--- src/rtl/spc_wr_arbiter.sv ---
// Purpose: round-robin arbiter/sequencer for the special register file user write port.
// Latency: req sampled at edge N -> gnt and wr_usr_enable high in cycle N+1; at most one write per 3 cycles.
// Backpressure: requesters hold req/addr/data until gnt; losing requesters simply keep waiting.
// Ports:
//   clk, reset          - rising-edge clock, asynchronous active-low reset
//   req/req_addr/req_data - per-requester level request, 3-bit target address, 32-bit data (packed by index)
//   gnt/err             - one-cycle completion pulse to the winner; err marks a blocked protected write
//   wr_usr_enable/write_usr_addr/usr_data - register file user write port
//   busy                - high while a transaction is in flight (state != IDLE)
module spc_wr_arbiter #(
  parameter int          NREQ         = 4,
  parameter logic [7:0]  PROTECT_MASK = 8'b0100_0001
) (
  input  logic               clk,
  input  logic               reset,
  input  logic [NREQ-1:0]    req,
  input  logic [3*NREQ-1:0]  req_addr,
  input  logic [32*NREQ-1:0] req_data,
  output logic [NREQ-1:0]    gnt,
  output logic [NREQ-1:0]    err,
  output logic               wr_usr_enable,
  output logic [2:0]         write_usr_addr,
  output logic [31:0]        usr_data,
  output logic               busy
);

  localparam int PW = (NREQ > 1) ? $clog2(NREQ) : 1;

  typedef enum logic [1:0] {
    IDLE    = 2'd0,
    ISSUE   = 2'd1,
    RECOVER = 2'd2
  } state_t;

  state_t          state, state_nxt;
  logic [PW-1:0]   ptr, ptr_nxt;
  logic [PW-1:0]   win, win_nxt;
  logic [PW-1:0]   pick;
  logic            found;
  logic [2:0]      sel_addr;
  logic [31:0]     sel_data;
  logic [NREQ-1:0] gnt_nxt, err_nxt;
  logic            wr_nxt, busy_nxt;
  logic [2:0]      addr_nxt;
  logic [31:0]     data_nxt;

  function automatic logic [PW-1:0] rr_idx(input logic [PW-1:0] base, input int off);
    int s;
    s = (int'(base) + off) % NREQ;
    return PW'(s);
  endfunction

  // Walk the offsets from the far end back towards ptr so the last hit,
  // which is the one closest to ptr, wins.
  always_comb begin
    found = 1'b0;
    pick  = '0;
    for (int i = NREQ - 1; i >= 0; i--) begin
      if (req[rr_idx(ptr, i)]) begin
        found = 1'b1;
        pick  = rr_idx(ptr, i);
      end
    end
  end

  always_comb begin
    sel_addr = '0;
    sel_data = '0;
    for (int k = 0; k < NREQ; k++) begin
      if (pick == PW'(k)) begin
        sel_addr = req_addr[3*k +: 3];
        sel_data = req_data[32*k +: 32];
      end
    end
  end

  always_comb begin
    state_nxt = state;
    ptr_nxt   = ptr;
    win_nxt   = win;
    gnt_nxt   = '0;
    err_nxt   = '0;
    wr_nxt    = 1'b0;
    addr_nxt  = write_usr_addr;  // address/data hold their last values outside ISSUE
    data_nxt  = usr_data;
    case (state)
      IDLE: begin
        if (found) begin
          state_nxt     = ISSUE;
          win_nxt       = pick;
          addr_nxt      = sel_addr;
          data_nxt      = sel_data;
          gnt_nxt[pick] = 1'b1;
          // A protected target still completes the handshake, just without the write.
          if (PROTECT_MASK[sel_addr]) err_nxt[pick] = 1'b1;
          else                        wr_nxt        = 1'b1;
        end
      end
      ISSUE: begin
        ptr_nxt   = (win == PW'(NREQ - 1)) ? '0 : win + PW'(1);
        state_nxt = RECOVER;
      end
      RECOVER: begin
        // Requests are ignored here so a winner dropping req late is not re-granted.
        state_nxt = IDLE;
      end
      default: state_nxt = IDLE;
    endcase
    busy_nxt = (state_nxt != IDLE);
  end

  always_ff @(posedge clk or negedge reset) begin
    if (!reset) begin
      state          <= IDLE;
      ptr            <= '0;
      win            <= '0;
      gnt            <= '0;
      err            <= '0;
      wr_usr_enable  <= 1'b0;
      write_usr_addr <= '0;
      usr_data       <= '0;
      busy           <= 1'b0;
    end else begin
      state          <= state_nxt;
      ptr            <= ptr_nxt;
      win            <= win_nxt;
      gnt            <= gnt_nxt;
      err            <= err_nxt;
      wr_usr_enable  <= wr_nxt;
      write_usr_addr <= addr_nxt;
      usr_data       <= data_nxt;
      busy           <= busy_nxt;
    end
  end

endmodule

--- config.mk ---
export PLATFORM = asap7
export DESIGN_NAME = spc_wr_arbiter
export DESIGN_NICKNAME = d
export VERILOG_FILES = /design/src/rtl/spc_wr_arbiter.sv
export SDC_FILE = /design/constraint.sdc
export NUM_CORES = 1
export LEC_CHECK = 0
export ABC_AREA = 1
export BUFFER_PORTS_ARGS = -buffer_cell BUFx2_ASAP7_75t_R
export CORE_MARGIN = 0.75
export CORE_UTILIZATION = 45
export CORNER = TC
export DETAILED_ROUTE_END_ITERATION = 10
export GPL_TIMING_DRIVEN = 0
export PLACE_DENSITY = 0.86
export RECOVER_POWER = 25
export SYNTH_ARGS = -nofsm -noshare
export SYNTH_HDL_FRONTEND = slang
export SYNTH_SLANG_ARGS = --single-unit
--- constraint.sdc ---
# times in ps, capacitances in fF
create_clock -name clk -period 590 [get_ports clk]
set_input_delay 118 -clock clk [delete_from_list [all_inputs] [get_ports clk]]
set_output_delay 118 -clock clk [all_outputs]
set_load 3 [all_outputs]
==> results of run 1 <==
## placed cells by master, fill, tap and decap left out, drive strengths merged
master / netlist / final
TIEHI: 1 / 51
OAI21: 50 / 50
NOR3: 4 / 4
AOI221: 5 / 5
NAND2: 26 / 26
INV: 80 / 82
AOI21: 26 / 26
DFFASRHQN: 51 / 51
NAND3: 3 / 3
AO22: 42 / 42
AOI22: 12 / 12
AND3: 6 / 6
XNOR2: 1 / 1
BUF: 22 / 218
AND2: 13 / 13
XOR2: 2 / 2
AO21: 8 / 8
NOR2: 41 / 41
OR3: 1 / 1
OAI22: 5 / 5
## registers in the layout (all words and copies together), names as in the netlist
signal          cells
usr_data           32
busy                1
err                 4
win                 2
ptr                 2
gnt                 4
state               2
wr_usr_enable       1
write_usr_addr      3
## cell type report
| class | count | area, sq um |
|---|---|---|
| clock inverters | 2 | 0.190 |
| flip-flops and latches | 51 | 19.3 |
| multi-input cells | 245 | 28.6 |
| fillers | 608 | 44.9 |
| clock buffers | 6 | 0.685 |
| repair buffers | 190 | 13.9 |
| well taps | 80 | 2.33 |
| inverters | 80 | 3.59 |
| tie cells | 51 | 2.23 |
| plain buffers | 22 | 2.16 |
## per-stage QoR
stage	setup WS (ps)	cells	cell area (sq um)
floorplan	197	449	55.9
global placement	144	719	72.1
detailed placement	139	719	72.1
CTS	172	727	72.9
global route	149	727	72.9
finish	170	727	72.9
## final timing paths
path / startpoint / to / cells after the start
setup / recovery: ptr[0]$_DFFE_PN0P_ / usr_data[6]$_DFFE_PN0P_ / 12
hold / removal: usr_data[5]$_DFFE_PN0P_ / usr_data[5]$_DFFE_PN0P_ / 1
max in group asynchronous: reset / gnt[3]$_DFF_PN0_ / 1
hold reg to reg: usr_data[5]$_DFFE_PN0P_ / usr_data[5]$_DFFE_PN0P_ / 1
min in group asynchronous: reset / usr_data[4]$_DFFE_PN0P_ / 1
setup reg to reg: ptr[0]$_DFFE_PN0P_ / usr_data[6]$_DFFE_PN0P_ / 12
## logic make-up (layout without fill, tap and decap cells)
group                  Yosys count  after routing  share of synthesized area
AND/OR/NAND/NOR                 94             94                      0.177
XOR/XNOR                         3              3                    0.00896
flip-flops                      51             51                      0.360
AO/OA/AOI/OAI                  148            148                      0.346
buffers and inverters          102            300                      0.107
other                            1             51                   0.000815
## layer usage
| metal | track usage | vias up | share of wire | routed length (um) |
|---|---|---|---|---|
| M1 | - | 1767 | - | - |
| M2 | 0.236 | 2371 | 0.33 | 447 |
| M3 | 0.215 | 352 | 0.47 | 634 |
| M4 | 0.0366 | 122 | 0.12 | 160 |
| M5 | 0.0327 | 4 | 0.070 | 93 |
| M6 | 0 | 2 | 0 | 0 |
| M7 | 0 | - | 0.00075 | 1 |
==> results.md, run 1 <==
Outcome:
- The flow ran to the end, and the final reports show no timing, DRC or antenna violations.

Timing:
- Setup repair after global routing left no endpoint under its margin.
- The total negative slack is 0 ps.
- The final critical path time including I/O delays and setup is 420 ps.
- For the pin with the worst max-slew slack, the measured transition is 225 ps.
- The number of slew-limit violations in the final report was 0.
- The final worst clock skew is 4.03 ps.
- The count of endpoints failing hold in the final timing report is 0.
- The worst hold slack is 54.9 ps.
- Setup violations remaining at the end of the flow were counted as 0.
- Measured against its own limit, the worst slew margin works out to 0.297.
- Based on the critical path, the design can be clocked at up to 2380 MHz.
- Dividing the final minimum period by the clock period gives 0.712.

Floorplanning:
- The die covers 154 sq um.
- The count of boundary I/O pins is 191.
- The starting density of the core is 0.456.
- After floorplanning, the core was divided into 40 placement rows.
- The overall die width is 12.4 um.
- The core region is 118 sq um.
- The vertical extent of the die is 12.4 um.

Synthesis:
- The register area share after synthesis is 0.360.
- The count of synthesis-stage warnings from yosys is 1.
- A synthesized cell averages 0.135 sq um.
- The cell area after synthesis is 53.7 sq um.
- By area the synthesized netlist is led by DFFASRHQNx1_ASAP7_75t_R (36%), OAI21x1_ASAP7_75t_R (11%), AO22x1_ASAP7_75t_R (10%).
- The post-synthesis cell type count is 29.
- Counting every instance in the synthesized netlist gives 399.
- Of the post-synthesis cell area, the dominant cell type holds 0.360.
- By instance count, the leading cell after synthesis is INVx1_ASAP7_75t_R.
- The count of state elements after synthesis is 51.
- The most instantiated flip-flop cell in the synthesis netlist is DFFASRHQNx1_ASAP7_75t_R.
- The proportion of synthesized flip-flops having asynchronous set or reset is 1.00.
- In the synthesized netlist, the cells that appear most often are INVx1_ASAP7_75t_R (74), DFFASRHQNx1_ASAP7_75t_R (51), OAI21x1_ASAP7_75t_R (50).
- The biggest area contributor in the post-synthesis netlist is DFFASRHQNx1_ASAP7_75t_R.

Final layout:
- Compared with the post-synthesis result, the final layout area differs by 35.8%.
- For this run, the post-layout net count is 792.
- The total inserted antenna cells is 0.
- The fraction of final layout cells sized beyond drive strength 1 is 0.389.
- The final core utilization is 0.619.

Global route:
- Summed over all layers, the global routing overflow is 0.
- The first-pass GRT wire length is 2120 um.
- In the global route stage, overall resource usage came out at 0.106.
- Entering global routing, the biggest net connects 52 pins.
- The number of global-route vias before repair came to 4704.

Clock tree:
- No sink is reached through more buffers than the 2 on the longest clock path.
- The total of hold buffers inserted after clock tree synthesis is 0.
- The clock tree root driver cell is BUFx4_ASAP7_75t_R.
- At the later pin of the worst-skew pair, clock insertion delay measures 59 ps.
- The post-CTS setup buffer count is 0.
- After clock tree synthesis, the repair step resized 0 gates.
- The clock slew at the register clock pins of the worst setup and hold paths is 28 ps.
- The number of levels the H-tree was split into is 2.
- The number of clock buffers inserted by TritonCTS is 5.
- The clock net in this run drives a total of 51 sinks.
- The TritonCTS clock tree is built.

Route:
- The violation count after the first detailed-route iteration is 52.
- Detailed routing inserted a total of 4618 vias.
- Dividing the detail-routed wire length by the instance count gives 1.84 um.
- Summed over all layers, the routed wires come to 1340 um.
- The via density per instance is 6.35.
- The detail route stage leaves a number of antenna-violating nets equal to 0.
- The number of DRC violations after detailed routing is 0.
- Before antenna repair, the detailed router went through 4 iterations.

Critical path:
- Walking the worst path, the cells encountered are INVx2 -> NAND2x1 -> AOI21x1 -> NOR2x1 -> INVx1 -> AOI21x1 -> NAND2x2 -> AOI21x1 -> BUFx2 -> AND2x2 -> AOI221x1 -> AOI22x1.
- The category of the worst setup path launch point is a register.
- The required time of the critical path is 630 ps.
- The worst reg-to-reg setup slack is 170 ps.
- Data on the critical path arrives at its endpoint at 460 ps.
- Along the worst path, the maximum fanout reaches 10.
- The cell with the most instances on the worst path is AOI21x1_ASAP7_75t_R.
- The cell type group with the largest total delay on the critical path is compound AO/OA/AOI/OAI gates.
- The number of buffers and inverters on the critical path is 3.
- The slowest stage of the critical path is the DFFASRHQNx1_ASAP7_75t_R cell.
- The worst setup path is captured at a register.
- The worst stage delay on the critical path is 86 ps.
- The critical path in this run is classified as reg2reg.

Flow run:
- Across the run, the number of max-cap violations was 0.

Worst hold path:
- The path category of the worst min-delay check is reg2reg.

Placement:
- The placed wire-length estimate after detailed placement is 1120 um.
- The number of buffer cells added on primary ports is 190.
- Routability-driven placement finished with a final weighted congestion of 0.547.
Power of run 1 is left out: the tool's default activity adds up to more than one toggle a clock period on the data nets, which glitch-free logic cannot reach.
==> run 2, diff against run 1 <==
--- a/config.mk
+++ b/config.mk
@@ -5,14 +5,14 @@
 export SDC_FILE = /design/constraint.sdc
 export NUM_CORES = 1
 export LEC_CHECK = 0
-export ABC_AREA = 1
+export ABC_AREA = 0
 export BUFFER_PORTS_ARGS = -buffer_cell BUFx2_ASAP7_75t_R
 export CORE_MARGIN = 0.75
 export CORE_UTILIZATION = 45
 export CORNER = TC
 export DETAILED_ROUTE_END_ITERATION = 10
 export GPL_TIMING_DRIVEN = 0
-export PLACE_DENSITY = 0.86
+export PLACE_DENSITY = 0.87
 export RECOVER_POWER = 25
 export SYNTH_ARGS = -nofsm -noshare
 export SYNTH_HDL_FRONTEND = slang
==> constraint.sdc (replaced) <==
# times in ps, capacitances in fF
create_clock -name clk -period 430 [get_ports clk]
set_input_delay 86 -clock clk [delete_from_list [all_inputs] [get_ports clk]]
set_output_delay 86 -clock clk [all_outputs]
set_load 3 [all_outputs]
==> run 2 against run 1 <==
Compared with the run above: setup slack got worse by 79 ps; synthesized cell count is 8.5% lower; utilization up 2.1 points; die area is 6.2% lower; fmax grew 24%; synthesized area is 7.1% lower; global-route usage up 0.72 points; sequential cell count is the same; routed wire length grew 1.9%; worst hold slack worse by 11 ps; register-to-register slack lost 79 ps; clock-buffer cell count rose by 1.
==> results.md, run 2 <==
Outcome:
- The flow ran to the end, and the final reports show no timing, DRC or antenna violations.

Synthesis:
- The commonest cells after synthesis are DFFASRHQNx1_ASAP7_75t_R (51), INVx1_ASAP7_75t_R (51), AO21x1_ASAP7_75t_R (44).
- The most instantiated flip-flop cell in the synthesis netlist is DFFASRHQNx1_ASAP7_75t_R.
- The post-synthesis cell type count is 32 (+10%).
- The adder and majority gate portion of the synthesized area is 0 (unchanged).
- The parity-gate share of the synthesized area counting xor and xnor cells is 0.00643 (-0.00253).
- The register area share after synthesis is 0.387 (+0.0275).
- In the post-synthesis netlist, the biggest area contributors are DFFASRHQNx1_ASAP7_75t_R (39%), AO222x2_ASAP7_75t_R (11%), AO21x1_ASAP7_75t_R (7.7%).
- The fraction of the mapped netlist area in simple logic gates is 0.190 (+0.0129).
- The number of cells produced by synthesis was 365 (-8.5%).
- The complex-gate fraction of the synthesized area is 0.313 (-0.0332).
- The count of synthesis-stage warnings from yosys was 1 (unchanged).
- The cell area after synthesis is 49.9 sq um (-7.1%).
- DFFASRHQNx1_ASAP7_75t_R takes more of the synthesized area than any other cell.
- The mean instance size in the synthesized netlist is 0.137 sq um (+1.6%).
- The share of Yosys cell area claimed by the top area cell type is 0.387 (+0.0275).
- The proportion of synthesized flip-flops having asynchronous set or reset is 1.00 (unchanged).
- The count of state elements after synthesis is 51 (unchanged).
- By area, the combinational part of the netlist is dominated by compound AO/OA/AOI/OAI gates.

Route:
- The total routed wirelength is 1360 um (+1.9%).
- The number of nets with antenna violations after routing is 0 (unchanged).
- The length of routed M3 wiring was 637 um (+0.47%).
- The topmost layer with routed signal wires is M5.
- The vias after detailed routing was 4548 (-1.5%).
- The violation count after the first detailed-route iteration was 105 (+100%).
- The via density per instance was 6.62 (+4.2%).
- The number of DRC violations after detailed routing was 0 (unchanged).
- The M4 wire length is 168 um (+5.0%).
- The detailed-routing wirelength on M2 is 458 um (+2.5%).
- The mean routed wirelength per cell is 1.98 um (+7.8%).
- The number of detailed-routing iterations run before antenna repair came to 4 (unchanged).

Floorplanning:
- The die outline area is 145 sq um (-6.2%).
- The number of core rows is 38 (-5.0%).
- The core region area is 107 sq um (-8.8%).
- The count of boundary I/O pins is 191 (unchanged).
- The starting density of the core is 0.464 (+0.00837).
- The vertical extent of the die is 12.0 um (-3.2%).
- The overall die width is 12.0 um (-3.2%).

Final layout:
- The final net count came to 756 (-4.5%).
- The total inserted antenna cells came to 0 (unchanged).
- The number of non-filler instances in the completed layout came to 687 (-5.5%).
- The sequential standard cell area is 19.3 sq um (unchanged).
- The flip-flop count of the largest register, all copies and words added is 32 (unchanged).
- The final core utilization is 0.640 (+0.0211).
- Counting flops per register, the top entry is usr_data.
- The synthesis-to-finish area growth is 37.9%.
- The top cell types in the final layout, fill and taps aside, are BUFx2_ASAP7_75t_R (212), INVx1_ASAP7_75t_R (51), DFFASRHQNx1_ASAP7_75t_R (51), TIEHIx1_ASAP7_75t_R (51), AO21x1_ASAP7_75t_R (44).
- The largest registers in the layout are usr_data (32), err (4), gnt (4).
- Leaving out fill and tap cells, the most frequent cell in the layout is BUFx2_ASAP7_75t_R.
- The combined area of the multi-input logic cells was 25.4 sq um (-11%).
- The layout filler cell count is 564 (-7.2%).
- The fraction of final layout cells sized beyond drive strength 1 is 0.578 (+0.188).

Placement:
- The routability congestion estimate is 0.555 (+1.6%).
- The number of cells in the design after placement is 679 (-5.6%).
- The placed wire-length estimate after detailed placement is 1090 um (-2.8%).
- The number of buffer cells added on primary ports is 188 (-1.1%).

Clock tree:
- The post-CTS setup buffer count is 0 (unchanged).
- The clock slew at the register clock pins of the worst setup and hold paths was 46 ps (+18 ps).
- The maximum count of clock buffers along a single path came to 2 (unchanged).
- TritonCTS built the clock tree.
- The number of levels the H-tree was split into is 2 (unchanged).
- The number of clock buffers inserted by TritonCTS is 5 (unchanged).
- The clock tree root driver cell is BUFx2_ASAP7_75t_R.
- The number of sinks handled by clock tree synthesis was 51 (unchanged).
- The total of hold buffers inserted after clock tree synthesis is 0 (unchanged).
- The count of cells resized by post-cts repair was 0 (unchanged).
- The clock latency on the worst-skew pair came to 58 ps (about the same).

Critical path:
- The largest fanout on the critical path came to 10 (unchanged).
- The worst stage delay on the critical path is 67 ps (-19 ps).
- The arrival time of the worst setup path is 396 ps (-63 ps).
- STA classifies the critical path startpoint as a register.
- The depth of the worst register-to-register path is 9 (-3).
- The cell type group with the largest total delay on the critical path is compound AO/OA/AOI/OAI gates.
- STA classifies the critical path endpoint as a register.
- The worst reg-to-reg setup slack came to 91 ps (-79 ps).
- The worst setup path is of the reg2reg kind.
- The critical path launch point is ptr[1]$_DFFE_PN0P_.
- The sum of buffers and inverters on the critical path is 4 (+1).
- In this run the critical register-to-register path is launched from ptr[1]$_DFFE_PN0P_.
- The required time of the critical path is 487 ps (-143 ps).
- The destination of the worst register-to-register timing path is usr_data[29]$_DFFE_PN0P_.
- The highest-delay cell along the critical path is DFFASRHQNx1_ASAP7_75t_R.
- The signal on the critical path passes through BUFx4f -> INVx1 -> AO21x2 -> OAI21x1 -> BUFx3 -> BUFx2 -> AO21x1 -> AO222x2 -> OA21x2.

Timing:
- The final critical path time including I/O delays and setup is 339 ps (-80.6 ps).
- The headroom to the max-slew limit was 0.299 (+0.00230).
- The worst-margin pin slew was 224 ps (-0.735 ps).
- The peak clock frequency supported by timing was 2950 MHz (+24%).
- Setup repair after global routing left no endpoint under its margin.
- The total negative slack was 0 ps (unchanged).
- The count of endpoints failing hold in the final timing report was 0 (unchanged).
- The share of the clock period used by the worst path is 0.789 (+0.0773).
- The final worst clock skew was 6.06 ps (+2.03 ps).
- The count of endpoints failing setup in the final report is 0 (unchanged).
- The number of slew-limit violations in the final report is 0 (unchanged).

Flow run:
- The number of max-cap violations was 0 (unchanged).

Power:
- Of the total power, the share spent switching nets is 0.410.
- Cell internal power was estimated by the tool at 0.627 mW.
- Of the total power, registers draw 0.265.
- The portion of total power attributed to combinational logic is 0.664.
- The switching power is 0.436 mW.
- Power spread over the standard cell area amounts to 15400 nW/um^2.
- The maximum vdd ir drop is 6.49 mV.
- The cell leakage power is 48.3 nW.
- The power share of the clock group is 0.071.

Global route:
- The largest net degree at the start of global routing is 52 (unchanged).
- The overall track demand over capacity in global routing came to 0.113 (+0.00723).
- The number of global-route vias before repair came to 4512 (-4.1%).
- The global route total overflow is 0 (unchanged).
- The first-pass GRT wire length came to 2140 um (+0.80%).

Worst hold path:
- In this run the most critical hold path is launched from req[2].
- The path category of the worst min-delay check is in2reg.
- The number of cells traversed by the worst hold path is 2 (+1).
- The endpoint of the worst hold-timing path is gnt[2]$_DFF_PN0_.
## run 2: worst max-delay path by stage
stage | end | slack [ps] | cells after the start
6_report | usr_data[29]$_DFFE_PN0P_ | 91 | 9
3_5_place_dp | err[2]$_DFF_PN0_ | 58 | 9
3_3_place_gp | err[3]$_DFF_PN0_ | 65 | 9
5_1_grt | err[0]$_DFF_PN0_ | 83 | 9
2_1_floorplan | usr_data[10]$_DFFE_PN0P_ | 100 | 9
4_1_cts | err[2]$_DFF_PN0_ | 95 | 9
## run 2: area by class of cell
type / instances / share of cell area
multi-input combinational: 231 / 0.369
sequential: 51 / 0.281
timing repair buffer: 188 / 0.199
buffer: 30 / 0.0409
inverter: 52 / 0.0333
tie: 51 / 0.0324
tap: 76 / 0.0322
clock buffer: 7 / 0.0108
clock inverter: 1 / 0.00106
## run 2: per-layer routing
layer / up-vias / GRT usage
M4: 116 / 0.0383
M6: 0 / 0
M5: 0 / 0.0495
M2: 2342 / 0.242
M7: - / 0
M3: 387 / 0.227
M1: 1703 / -
## run 2: power by group through the flow
| stage | clock network (mW) | logic, mW | registers, mW |
|---|---|---|---|
| 4_1_cts | 0.0756 | 0.708 | 0.282 |
| 5_1_grt | 0.0793 | 0.736 | 0.286 |
| 2_1_floorplan | 0 | 0.554 | 0.282 |
| 6_report | 0.0750 | 0.706 | 0.282 |
| 3_5_place_dp | 0 | 0.706 | 0.288 |
| 3_3_place_gp | 0 | 0.697 | 0.286 |
## run 2: logic make-up (layout without fill, tap and decap cells)
logic type             after synthesis  in the layout
other                                1             51
flip-flops                          51             51
AND/OR/NAND/NOR                    101            101
AO/OA/AOI/OAI                      128            128
buffers and inverters               82            278
XOR/XNOR                             2              2
## run 2: worst register-to-register path, stage delays in order (launching register included)
cell	delay [ps]
DFFASRHQNx1_ASAP7_75t_R	67
BUFx4f_ASAP7_75t_R	28
INVx1_ASAP7_75t_R	23
AO21x2_ASAP7_75t_R	29
OAI21x1_ASAP7_75t_R	19
BUFx3_ASAP7_75t_R	33
BUFx2_ASAP7_75t_R	40
AO21x1_ASAP7_75t_R	31
AO222x2_ASAP7_75t_R	43
OA21x2_ASAP7_75t_R	25
## run 2: through the flow
| step | worst slack, ps | area [sq um] | hold slack (ps) | total power, mW |
|---|---|---|---|---|
| after CTS | 94.8 | 68.8 | 41.7 | 1.07 |
| final | 90.8 | 68.8 | 43.6 | 1.06 |
| after floorplan | 100 | 52.1 | 64.8 | 0.836 |
| after global placement | 64.8 | 68.0 | 70.1 | 0.983 |
| after global routing | 83.4 | 68.8 | 39.7 | 1.10 |
| after detailed placement | 58.1 | 68.0 | 70.3 | 0.993 |
Power figures use the tool's default switching activity.
==> run 3, diff against run 2 <==
--- a/config.mk
+++ b/config.mk
@@ -5,14 +5,14 @@
 export SDC_FILE = /design/constraint.sdc
 export NUM_CORES = 1
 export LEC_CHECK = 0
-export ABC_AREA = 0
+export ABC_AREA = 1
 export BUFFER_PORTS_ARGS = -buffer_cell BUFx2_ASAP7_75t_R
 export CORE_MARGIN = 0.75
 export CORE_UTILIZATION = 45
 export CORNER = TC
 export DETAILED_ROUTE_END_ITERATION = 10
 export GPL_TIMING_DRIVEN = 0
-export PLACE_DENSITY = 0.87
+export PLACE_DENSITY = 0.86
 export RECOVER_POWER = 25
 export SYNTH_ARGS = -nofsm -noshare
 export SYNTH_HDL_FRONTEND = slang
==> constraint.sdc (replaced) <==
# times in ps, capacitances in fF
create_clock -name clk -period 313 [get_ports clk]
set_input_delay 62.6 -clock clk [delete_from_list [all_inputs] [get_ports clk]]
set_output_delay 62.6 -clock clk [all_outputs]
set_load 3 [all_outputs]
==> run 3 against run 2 <==
Compared with the run above: the flow now finishes with violations (setup timing); final area up 13%; clock skew fell by 2.3 ps; register-to-register slack worse by 170 ps; first-iteration DRC count decreased by 31%; sequential cell count unchanged; fmax down 13%; die area up 6.7%; utilization increased by 2.2 points; global-route usage down 0.34 points; critical path depth up 5; worst hold slack got worse by 21 ps; routed wire length increased by 4.3%.
==> results.md, run 3 (synthesis results as in run 1) <==
Final layout:
- The commonest non-fill, non-tap cell in the layout is BUFx2_ASAP7_75t_R.
- The largest registers in the layout are usr_data (32), err (4), gnt (4).
- From synthesis to final layout, the design area changed by 45.3%.
- The flip-flop count of the largest register, all copies and words added is 32 (unchanged).
- The final net count came to 822 (+8.7%).
- The fraction of final layout cells sized beyond drive strength 1 is 0.448 (-0.130).
- The register with the most flip-flops is usr_data.
- The top cell types in the final layout, fill and taps aside, are BUFx2_ASAP7_75t_R (193), INVx1_ASAP7_75t_R (73), DFFASRHQNx1_ASAP7_75t_R (51), TIEHIx1_ASAP7_75t_R (51), OAI21x1_ASAP7_75t_R (50).
- The cell area after layout is 78.0 sq um (+13%).
- The total inserted antenna cells is 0 (unchanged).

Route:
- The number of detailed-routing iterations run before antenna repair is 4 (unchanged).
- The mean routed wirelength per cell is 1.88 um (-5.3%).
- The violation count after the first detailed-route iteration is 72 (-31%).
- The length of routed M3 wiring is 686 um (+7.7%).
- The vias after detailed routing is 4758 (+4.6%).
- The total routed wirelength is 1420 um (+4.3%).
- The number of DRC violations after detailed routing is 0 (unchanged).
- The number of nets with antenna violations after routing is 0 (unchanged).
- The M4 wire length came to 182 um (+8.3%).
- The detailed-routing wirelength on M2 came to 453 um (-1.1%).
- The via density per instance is 6.29 (-5.1%).

Floorplanning:
- The overall die width is 12.4 um (+3.3%).
- The core region area was 118 sq um (+9.6%).
- The starting density of the core is 0.456 (-0.00837).
- The die outline area is 154 sq um (+6.7%).
- The number of core rows is 40 (+5.3%).
- The vertical extent of the die is 12.4 um (+3.3%).
- The count of boundary I/O pins is 191 (unchanged).

Clock tree:
- The maximum count of clock buffers along a single path is 2 (unchanged).
- The clock slew at the register clock pins of the worst setup and hold paths came to 29 ps (-17 ps).
- Clock tree synthesis selected as its root buffer the cell BUFx4_ASAP7_75t_R.
- The total of hold buffers inserted after clock tree synthesis is 0 (unchanged).
- The number of clock buffers inserted by TritonCTS came to 5 (unchanged).
- The TritonCTS clock tree is built.
- The clock latency on the worst-skew pair is 58 ps (about the same).
- The number of levels the H-tree was split into came to 2 (unchanged).
- The number of sinks handled by clock tree synthesis is 51 (unchanged).

Timing:
- The worst-margin pin slew is 230 ps (+5.95 ps).
- The headroom to the max-slew limit is 0.281 (-0.0186).
- The final worst clock skew was 3.77 ps (-2.29 ps).
- The share of the clock period used by the worst path came to 1.25 (+0.457).
- The peak clock frequency supported by timing was 2560 MHz (-13%).
- The final critical path time including I/O delays and setup is 390 ps (+50.9 ps).
- The count of endpoints failing setup in the final report is 46 (+46).
- Setup repair after global routing could not meet its margin everywhere.
- The least setup slack across all paths after layout came to -77.1 ps (-168 ps).
- The worst hold slack is 22.3 ps (-21.4 ps).
- The count of endpoints failing hold in the final timing report was 0 (unchanged).
- The number of slew-limit violations in the final report came to 0 (unchanged).

Critical path:
- The sum of buffers and inverters on the critical path is 6 (+2).
- The largest fanout on the critical path came to 10 (unchanged).
- The worst setup path is launched from a register.
- STA classifies the critical path endpoint as a register.
- The slowest stage of the critical path belongs to the cell DFFASRHQNx1_ASAP7_75t_R.
- The arrival time of the worst setup path is 430 ps (+34 ps).
- The required time of the critical path is 353 ps (-134 ps).
- The signal on the critical path passes through BUFx6f -> BUFx12f -> AND2x4 -> OAI21x1 -> AOI21x1 -> INVx1 -> OAI21x1 -> AOI21x1 -> BUFx6f -> BUFx3 -> BUFx12f -> AND2x2 -> AOI221x1 -> AOI22x1.
- The worst stage delay on the critical path is 64 ps (-3 ps).
- The cell type group with the largest total delay on the critical path is compound AO/OA/AOI/OAI gates.
- The setup path with the least slack is of type reg2reg.

Global route:
- The global route total overflow was 0 (unchanged).
- The first-pass GRT wire length is 2180 um (+1.9%).
- The largest net degree at the start of global routing is 52 (unchanged).
- The overall track demand over capacity in global routing is 0.110 (-0.00343).
- The number of global-route vias before repair came to 4753 (+5.3%).

Outcome:
- The flow ran to the end, but the final reports show violations.
- The final reports fail on setup timing.

Worst hold path:
- In this run the worst hold path is classified as in2reg.

Placement:
- The routability congestion estimate is 0.561 (+1.0%).
- The number of buffer cells added on primary ports is 190 (+1.1%).
- The placed wire-length estimate after detailed placement came to 1140 um (+4.7%).
- The area of placed instances was 72.7 sq um (+6.9%).

Flow run:
- The number of max-cap violations is 0 (unchanged).
[run 3: cell count changes in the layout (fill, tap and decap cells not counted), sizes merged, moves of 32 or more]
cell / change
AND2: -32
OA21: -34
OAI21: +49
AO222: -32
AO22: +41
AO21: -37
NOR2: +35
[run 3: cell type report]
class | instances | area [sq um]
Buffer | 22 | 3.35
Clock buffer | 5 | 0.510
Clock inverter | 3 | 0.233
Fill cell | 579 | 39.8
Inverter | 80 | 3.75
Multi-Input combinational cell | 245 | 29.4
Sequential cell | 51 | 19.3
Tap cell | 80 | 2.33
Tie cell | 51 | 2.23
Timing Repair Buffer | 220 | 16.9
[run 3: per-stage QoR]
step,TNS (ps),utilization,setup slack [ps],std cells
6_report,-2641,0.663,-77.1,757
5_1_grt,-3361,0.663,-94.4,757
4_1_cts,-2528,0.643,-73.0,744
3_5_place_dp,-3829,0.617,-107,719
3_3_place_gp,-3501,0.617,-98.7,719
2_1_floorplan,-2193,-,-69.6,449
[run 3: repair_timing]
item,in CTS,in global routing
setup buffers,17,12
endpoints found under the setup margin,47,46
pin swaps,23,32
gates cloned,0,2
resized for setup,21,34
[run 3: path summary, 6_finish.rpt]
check | start | end | slack [ps] | cells after the start
min | req_data[63] | usr_data[31]$_DFFE_PN0P_ | 22 | 3
max reg2reg | ptr[0]$_DFFE_PN0P_ | usr_data[6]$_DFFE_PN0P_ | -77 | 14
min reg2reg | usr_data[0]$_DFFE_PN0P_ | usr_data[0]$_DFFE_PN0P_ | 55 | 1
max | ptr[0]$_DFFE_PN0P_ | usr_data[6]$_DFFE_PN0P_ | -77 | 14
max in group asynchronous | reset | usr_data[17]$_DFFE_PN0P_ | 221 | 1
min in group asynchronous | reset | usr_data[4]$_DFFE_PN0P_ | 40 | 1
[run 3: tightest hold or removal path, cell delays in order]
cell                 delay (ps)
BUFx2_ASAP7_75t_R            16
AOI21x1_ASAP7_75t_R          11
AOI22x1_ASAP7_75t_R           9
[run 3: per-layer routing]
| metal | global-route usage | vias to the layer above | part of all wire |
|---|---|---|---|
| M6 | 0 | 2 | 0 |
| M7 | 0 | - | 0.0014 |
| M4 | 0.0369 | 117 | 0.13 |
| M5 | 0.0343 | 2 | 0.068 |
| M2 | 0.235 | 2432 | 0.32 |
| M3 | 0.231 | 380 | 0.48 |
| M1 | - | 1825 | - |
Power of run 3 is left out for the same reason.
